[config.mk]
export PLATFORM = ihp-sg13g2
export DESIGN_NAME = instr_prefetch_queue
export DESIGN_NICKNAME = d
export VERILOG_FILES = /design/src/rtl/instr_q_pkg.sv /design/src/rtl/iq_storage.sv /design/src/rtl/instr_prefetch_queue.sv
export SDC_FILE = /design/constraint.sdc
export NUM_CORES = 1
export LEC_CHECK = 0
export ABC_AREA = 1
export BUFFER_PORTS_ARGS = -buffer_cell sg13g2_buf_4
export CAP_MARGIN = 20
export CORE_MARGIN = 20
export CORE_UTILIZATION = 40
export CTS_BUF_LIST = sg13g2_buf_16
export DETAILED_ROUTE_END_ITERATION = 8
export PLACE_DENSITY = 0.66
export SYNTH_ARGS = -nofsm -noshare
export SYNTH_HDL_FRONTEND = slang
export SYNTH_SLANG_ARGS = --single-unit
[constraint.sdc]
create_clock -name clk -period 1.08 [get_ports clk]
set_clock_uncertainty 0.2 [all_clocks]
set_input_delay 0 -clock clk [delete_from_list [all_inputs] [get_ports clk]]
set_output_delay 0 -clock clk [all_outputs]
set_load 0.02 [all_outputs]
[src/rtl/instr_q_pkg.sv]
// instr_q_pkg: shared widths, ISA opcode constants and count-width helper for the prefetch queue
package instr_q_pkg;
  localparam int DATA_W_DEF   = 8;
  localparam int OPCODE_W_DEF = 3;
  localparam int DEPTH_DEF    = 4;
  typedef enum logic [2:0] {
    OP_NOP = 3'b000,
    OP_STA = 3'b001,
    OP_ADD = 3'b010,
    OP_SUB = 3'b011,
    OP_JMP = 3'b100,
    OP_LDA = 3'b101,
    OP_OUT = 3'b110,
    OP_HLT = 3'b111
  } opcode_e;
  function automatic int cnt_w(input int depth);
    return $clog2(depth + 1);
  endfunction
endpackage

[src/rtl/iq_storage.sv]
// iq_storage: DEPTH x DATA_W register array with one write port and one asynchronous read port
module iq_storage
  import instr_q_pkg::*;
#(
  parameter int DATA_W = DATA_W_DEF,
  parameter int DEPTH  = DEPTH_DEF
) (
  input  logic                     clk,
  input  logic                     wr_en,
  input  logic [$clog2(DEPTH)-1:0] wr_addr,
  input  logic [DATA_W-1:0]        wr_data,
  input  logic [$clog2(DEPTH)-1:0] rd_addr,
  output logic [DATA_W-1:0]        rd_data
);
  logic [DATA_W-1:0] r_mem [DEPTH];
  // contents are never cleared; only the owner's pointers decide what is valid
  always_ff @(posedge clk) begin
    if (wr_en) r_mem[wr_addr] <= wr_data;
  end
  assign rd_data = r_mem[rd_addr];
endmodule

[src/rtl/instr_prefetch_queue.sv]
// instr_prefetch_queue: FIFO of fetched instruction words feeding the control unit; IR_BYPASS_EN enables empty-queue bypass
module instr_prefetch_queue
  import instr_q_pkg::*;
#(
  parameter int DATA_W   = DATA_W_DEF,
  parameter int OPCODE_W = OPCODE_W_DEF,
  parameter int DEPTH    = DEPTH_DEF
) (
  input  logic                       clk,
  input  logic                       rst,
  input  logic                       flush,
  input  logic                       wr_valid,
  output logic                       wr_ready,
  input  logic [DATA_W-1:0]          wr_data,
  output logic                       ir_valid,
  input  logic                       ir_ready,
  output logic [DATA_W-1:0]          ir_out,
  output logic [OPCODE_W-1:0]        opcode,
  output logic [DATA_W-OPCODE_W-1:0] operand,
  output logic [cnt_w(DEPTH)-1:0]    count
);
  localparam int CW = cnt_w(DEPTH);
  localparam int PW = $clog2(DEPTH);
  logic [PW-1:0]     r_wr_ptr, r_rd_ptr;
  logic [CW-1:0]     r_count;
  logic [DATA_W-1:0] w_rd_data;
  logic              w_empty, w_byp, w_push, w_pop, w_clr;
  assign w_empty  = (r_count == '0);
  assign wr_ready = (r_count != CW'(DEPTH));
  assign w_clr    = !rst || flush;
`ifdef IR_BYPASS_EN
  assign w_byp  = w_empty && wr_valid && !flush;
  assign w_push = wr_valid && wr_ready && !(w_byp && ir_ready);
`else
  assign w_byp  = 1'b0;
  assign w_push = wr_valid && wr_ready;
`endif
  assign w_pop    = !w_empty && ir_ready;
  assign ir_valid = !w_empty || w_byp;
  assign ir_out   = !w_empty ? w_rd_data : (w_byp ? wr_data : '0);
  assign opcode   = ir_out[DATA_W-1 -: OPCODE_W];
  assign operand  = ir_out[DATA_W-OPCODE_W-1:0];
  assign count    = r_count;
  iq_storage #(.DATA_W(DATA_W), .DEPTH(DEPTH)) u_storage (
    .clk     (clk),
    .wr_en   (w_push && !w_clr),
    .wr_addr (r_wr_ptr),
    .wr_data (wr_data),
    .rd_addr (r_rd_ptr),
    .rd_data (w_rd_data)
  );
  // pointer and occupancy tracking; reset and flush both empty the queue
  always_ff @(posedge clk) begin
    if (w_clr) begin
      r_wr_ptr <= '0;
      r_rd_ptr <= '0;
      r_count  <= '0;
    end else begin
      r_wr_ptr <= w_push ? r_wr_ptr + PW'(1) : r_wr_ptr;
      r_rd_ptr <= w_pop ? r_rd_ptr + PW'(1) : r_rd_ptr;
      r_count  <= r_count + CW'(w_push) - CW'(w_pop);
    end
  end
endmodule

==> results.sh, run 1 <==
export IMPL_regArea_um2=2010
export IMPL_wl_metal4_um=132
export IMPL_yosys_top_cells_area="dfrbpq_1 52%, o21ai_1 9.6%, nand2_1 7.0%"
export IMPL_p_seq_frac=0.507
export IMPL_slew_violations=0
export IMPL_path_buf_inv=2
export IMPL_ant_nets=0
export IMPL_cp_end_kind="register"
export IMPL_p_per_area_nw_per_um2=821
export IMPL_synth_common_cells="41 x dfrbpq_1, 41 x o21ai_1, 37 x nand2_1"
export IMPL_worstSetupPathType="reg -> reg"
export IMPL_portBuffers=33
export IMPL_post_place_ws_ns=-0.0708
export IMPL_num_rows=25
export IMPL_failed_checks="hold timing, setup timing"
export IMPL_path_delay_family="simple AND/OR/NAND/NOR gates"
export IMPL_cap_viol_max_count=0
export IMPL_clock_sinks=41
export IMPL_wl_metal2_um=4190
export IMPL_areaGrowthSynthToFinish_pct=44.2
export IMPL_htreeDepth=3
export IMPL_crit_path_max_fanout=5
export IMPL_layout_drive_gt1_share=0.308
export IMPL_finalHoldViolations=1
export IMPL_max_slew_worst_pin_slew_ns=0.181
export IMPL_max_freq_mhz=865
export IMPL_die_height_um=138
export IMPL_hold_path_class="in -> reg"
export IMPL_post_route_min_period_ns=1.16
export IMPL_post_drt_wl_per_cell_um=19.5
export IMPL_fp_dieW_um=138
export IMPL_dr_wl_metal3_um=2880
export IMPL_dieArea_um2=19100
export IMPL_status="finished with violations"
export IMPL_cts_root_buffer="buf_16"
export IMPL_power_internal_mw=3.77
export IMPL_start_kind="register"
export IMPL_ir_worst_vdd_mv=14.2
export IMPL_antenna_found_initial=0
export IMPL_taps=0
export IMPL_syn_inst=248
export IMPL_drtIter0Drc=60
export IMPL_relSlewSlack=0.928
export IMPL_ios=34
export IMPL_yosysSeqAreaShare=0.520
export IMPL_yosysUniqueCellTypes=25
export IMPL_initial_core_util=0.417
export IMPL_cp_arrival_ns=0.98
export IMPL_firstDrtPassIters=4
export IMPL_slowest_stage="dfrbpq_2"
export IMPL_min_path_cells=4
export IMPL_groute_usage_overall=0.0534
export IMPL_crit_required_ns=0.90
export IMPL_grt_pass1_vias=1942
export IMPL_finalSetupTns_ns=-2.22
export IMPL_finalCritPeriodShare=1.07
export IMPL_place_gp_congestion=0.494
export IMPL_ys_seq_elements=41
export IMPL_crit_cells=8
export IMPL_worstRegToRegCells=8
export IMPL_hpwl_um=5200
export IMPL_clk_pin_slew_worst_paths_ns=0.02
export IMPL_layout_nets=378
export IMPL_grt_max_degree=9
export IMPL_p_total_mw=4.57
export IMPL_multi_input_area_um2=1530
export IMPL_setup_viol=52
export IMPL_avgSynthCellArea_um2=15.6
export IMPL_num_antenna_cells=0
export IMPL_p_leak_nw=277
export IMPL_fin_cells=370
export IMPL_crit_chain="inv_4 -> nor2_2 -> nand2_2 -> nand2_2 -> nor2_2 -> nand3_1 -> buf_2 -> o21ai_1"
export IMPL_drv_fanout=0
export IMPL_yosysTopAreaCell="dfrbpq_1"
export IMPL_swShare=0.176
export IMPL_cts_buffers=9
export IMPL_worst_slack_ns=-0.0757
export IMPL_grt_ovfl_total=0
export IMPL_synth_area_um2=3860
export IMPL_placed_cells=338
export IMPL_combPwrFrac=0.114
export IMPL_pwr_share_clk=0.379
export IMPL_grt_pass1_wl_um=11600
export IMPL_core_area_um2=9250
export IMPL_routed_wl_um=7200
export IMPL_p_switching_uw=806
export IMPL_drc=0
export IMPL_rsz0062_at_grt="yes"
export IMPL_cts_tree="built"
export IMPL_ys_warn_count=1
export IMPL_whs_ns=-0.00911
export IMPL_insertion_delay_ns=0.16
export IMPL_synth_flop_cell="dfrbpq_1"
export IMPL_fillers=473
export IMPL_via_per_inst=4.97
export IMPL_synth_top_cell_area_share=0.520
export IMPL_vias=1838
export IMPL_max_stage_delay_ns=0.20
export IMPL_clk_path_buf_depth=2
-- cells in the final DEF, fill, tap and decap left out, types with 2 or more instances in the layout --
master,count
a21oi_2,9
inv_1,28
buf_4,32
tiehi,41
inv_4,3
nand3_1,12
nand2b_1,17
nor2b_2,3
nor2_2,7
nand2_1,29
nor3_1,2
o21ai_1,41
nor3_2,7
dfrbpq_1,38
buf_1,21
nor2b_1,3
buf_2,14
buf_8,8
nand2_2,14
inv_2,5
dfrbpq_2,3
buf_16,9
dlygate4sd3_1,10
a21oi_1,8
nor2_1,3
-- cell type report --
type,count,share of cell area
Sequential cell,41,0.361
Inverter,29,0.0329
Tie cell,41,0.0534
Multi-Input combinational cell,158,0.275
Timing Repair Buffer,85,0.197
Clock buffer,9,0.0733
Clock inverter,7,0.00684
-- power by group through the flow --
stage	clock, mW	sequential [mW]	combinational, mW
5_1_grt	1.82	2.33	0.571
4_1_cts	1.76	2.32	0.498
2_1_floorplan	0	2.32	0.282
3_5_place_dp	0	2.33	0.434
6_report	1.73	2.32	0.523
3_3_place_gp	0	2.33	0.424
-- worst min-delay path: stages --
cell and delay, ns:
buf_4 0.06, nand2_2 0.06, nor3_2 0.05, nor3_1 0.10
-- cell families (layout without fill, tap and decap cells) --
family / Yosys count / count (layout) / share of synthesized area
compound gates: 58 / 58 / 0.138
xor+xnor: 1 / 1 / 0.00376
buf+inv: 48 / 130 / 0.117
flops: 41 / 41 / 0.520
other cells: 1 / 41 / 0.00188
simple gates: 99 / 99 / 0.219
-- registers in the layout, summed over array words and instances, names as in the netlist, named ones only --
| signal | count |
|---|---|
| r_rd_ptr | 2 |
| r_wr_ptr | 2 |
| count | 3 |
| u_storage.r_mem | 32 |
-- path summary, 6_finish.rpt --
path	to	slack, ns	start
worst max-delay path	u_storage.r_mem[1][4]	-0.08	count[2]
worst min-delay path	r_wr_ptr[1]	-0.009	wr_valid
worst max register to register	u_storage.r_mem[1][4]	-0.08	count[2]
worst min register to register	u_storage.r_mem[1][6]	0.08	u_storage.r_mem[1][6]
-- per-stage QoR --
stage / utilization / area (µm²)
after floorplan: - / 4180
after global placement: 0.506 / 4690
after detailed placement: 0.506 / 4690
after CTS: 0.589 / 5450
after global routing: 0.602 / 5570
final: 0.602 / 5570
-- timing repair --
action	in CTS	in global routing
endpoints found under the setup margin	53	56
pin swaps	2	10
hold endpoints to repair	41	0
hold buffers	10	0
resized for setup	31	19
setup buffers	2	4
-- routing by layer --
metal	vias up	track usage	share of wire
Metal1	1020	-	-
Metal2	787	0.141	0.58
Metal3	31	0.0804	0.40
Metal4	0	0	0.018
Metal5	-	0	0
No activity file was read; power rests on OpenSTA's default activity.
==> run 2, diff against run 1 <==
- SETUP_SLACK_MARGIN: not set -> 0.3
==> results.sh, run 2 (same netlist as run 1, synthesis figures left out) <==
export IMPL_initial_core_util=0.417
export IMPL_cts_tree="built"
export IMPL_areaGrowthSynthToFinish_pct=48.3
export IMPL_whs_ns=-0.127
export IMPL_routed_wl_um=7420
export IMPL_cts_root_buffer="buf_16"
export IMPL_antenna_found_initial=0
export IMPL_hpwl_um=5370
export IMPL_clk_path_buf_depth=2
export IMPL_grt_ovfl_total=0
export IMPL_die_height_um=138
export IMPL_groute_usage_overall=0.0538
export IMPL_setup_viol=50
export IMPL_drv_fanout=0
export IMPL_via_per_inst=5.01
export IMPL_crit_required_ns=0.93
export IMPL_fp_dieW_um=138
export IMPL_cts_hold_buf=4
export IMPL_dieArea_um2=19100
export IMPL_slowest_stage="dfrbpq_2"
export IMPL_largest_reg_flops=32
export IMPL_core_area_um2=9250
export IMPL_placed_cells=341
export IMPL_finalHoldViolations=25
export IMPL_post_drt_wl_per_cell_um=19.7
export IMPL_worst_path_most_repeated_cell="nand2_2"
export IMPL_cts_buffers=9
export IMPL_portBuffers=33
export IMPL_crit_chain="inv_4 -> nor2_2 -> nand2_2 -> nand2_2 -> buf_1 -> nand2_2 -> a21oi_2 -> nand2_2 -> nand2_1 -> nand2b_1 -> nor2b_1"
export IMPL_post_route_min_period_ns=1.23
export IMPL_drc=0
export IMPL_relSlewSlack=0.931
export IMPL_cap_viol_max_count=0
export IMPL_worstSetupPathType="reg -> reg"
export IMPL_fillers=480
export IMPL_layout_nets=385
export IMPL_cp_end_kind="register"
export IMPL_firstDrtPassIters=4
export IMPL_drtIter0Drc=88
export IMPL_finalCritPeriodShare=1.13
export IMPL_failed_checks="hold timing, setup timing"
export IMPL_start_kind="register"
export IMPL_regArea_um2=2010
export IMPL_p_leak_nw=268
export IMPL_grt_pass1_wl_um=11600
export IMPL_fin_cells=377
export IMPL_layout_drive_gt1_share=0.284
export IMPL_hold_path_class="in -> reg"
export IMPL_ir_worst_vdd_mv=11.2
export IMPL_ant_nets=0
export IMPL_grt_max_degree=9
export IMPL_max_stage_delay_ns=0.20
export IMPL_clk_pin_slew_worst_paths_ns=0.02
export IMPL_rsz0062_at_grt="yes"
export IMPL_place_gp_congestion=0.476
export IMPL_grt_pass1_vias=1930
export IMPL_clock_sinks=41
export IMPL_p_per_area_nw_per_um2=801
export IMPL_worst_slack_ns=-0.145
export IMPL_slew_violations=0
export IMPL_num_rows=25
export IMPL_mostFrequentLayoutCells="41 x o21ai_1, 41 x tiehi, 38 x dfrbpq_1, 31 x buf_1, 30 x nand2_1"
export IMPL_taps=0
export IMPL_crit_path_max_fanout=4
export IMPL_max_slew_worst_pin_slew_ns=0.174
export IMPL_htreeDepth=3
export IMPL_status="finished with violations"
export IMPL_ios=34
export IMPL_max_freq_mhz=816
export IMPL_num_antenna_cells=0
export IMPL_insertion_delay_ns=0.16
export IMPL_cp_arrival_ns=1.07
export IMPL_multi_input_area_um2=1490
export IMPL_vias=1890
export IMPL_largest_register="u_storage.r_mem"
-- run 2: cell types whose count changed in the layout (fill, tap and decap cells not counted), moves of 4 or more --
cell           before  now
dlygate4sd3_1      10    4
nor2_2              7    3
buf_1              21   31
buf_4              32   28
nor2_1              3    7
buf_8               8   18
buf_2              14    9
-- run 2: repair_timing --
action,CTS,global route
pin swaps,10,12
setup endpoints to repair,60,62
gates resized for setup,41,19
setup buffers,10,6
endpoints found under the hold margin,41,25
-- run 2: path summary, 6_finish.rpt --
check | startpoint | end | slack [ns] | cells past startpoint
max | count[2] | count[2] | -0.15 | 11
min | flush | r_wr_ptr[1] | -0.13 | 4
min reg2reg | u_storage.r_mem[1][1] | u_storage.r_mem[1][1] | 0.08 | 2
max reg2reg | count[2] | count[2] | -0.15 | 11
-- run 2: metal layers --
| layer | GRT usage | wire (µm) | vias to the layer above | share of wire |
|---|---|---|---|---|
| Metal1 | - | - | 1034 | - |
| Metal2 | 0.143 | 4210 | 825 | 0.57 |
| Metal3 | 0.0801 | 3100 | 31 | 0.42 |
| Metal4 | 0 | 113 | 0 | 0.015 |
| Metal5 | 0 | 0 | - | 0 |
-- run 2: area by class of cell --
cell class,instances,area share
Sequential cell,41,0.352
Multi-Input combinational cell,158,0.260
Timing Repair Buffer,92,0.226
Clock buffer,9,0.0713
Tie cell,41,0.0519
Inverter,29,0.0323
Clock inverter,7,0.00665
-- run 2: stage by stage --
stage | setup slack, ns | util | power, mW | TNS, ns | cell area, µm²
CTS | -0.0863 | 0.597 | 4.59 | -2.78 | 5530
detailed placement | -0.0901 | 0.507 | 2.76 | -2.14 | 4690
floorplan | -0.0828 | - | 2.60 | -2.61 | 4210
global placement | -0.0839 | 0.507 | 2.75 | -1.77 | 4690
global route | -0.220 | 0.619 | 4.73 | -7.34 | 5730
finish | -0.145 | 0.619 | 4.59 | -3.04 | 5730
-- run 2: power breakdown --
group          switching, mW  internal (mW)  total, mW
logic                  0.253          0.281      0.534
clock network          0.506           1.23       1.74
registers             0.0513           2.27       2.32
-- run 2: worst max-delay path: cells and delay by family (launching register included) --
family	cells	cell delay (ns)
compound gates	1	0.10
buf+inv	2	0.12
simple gates	8	0.49
flops	1	0.20
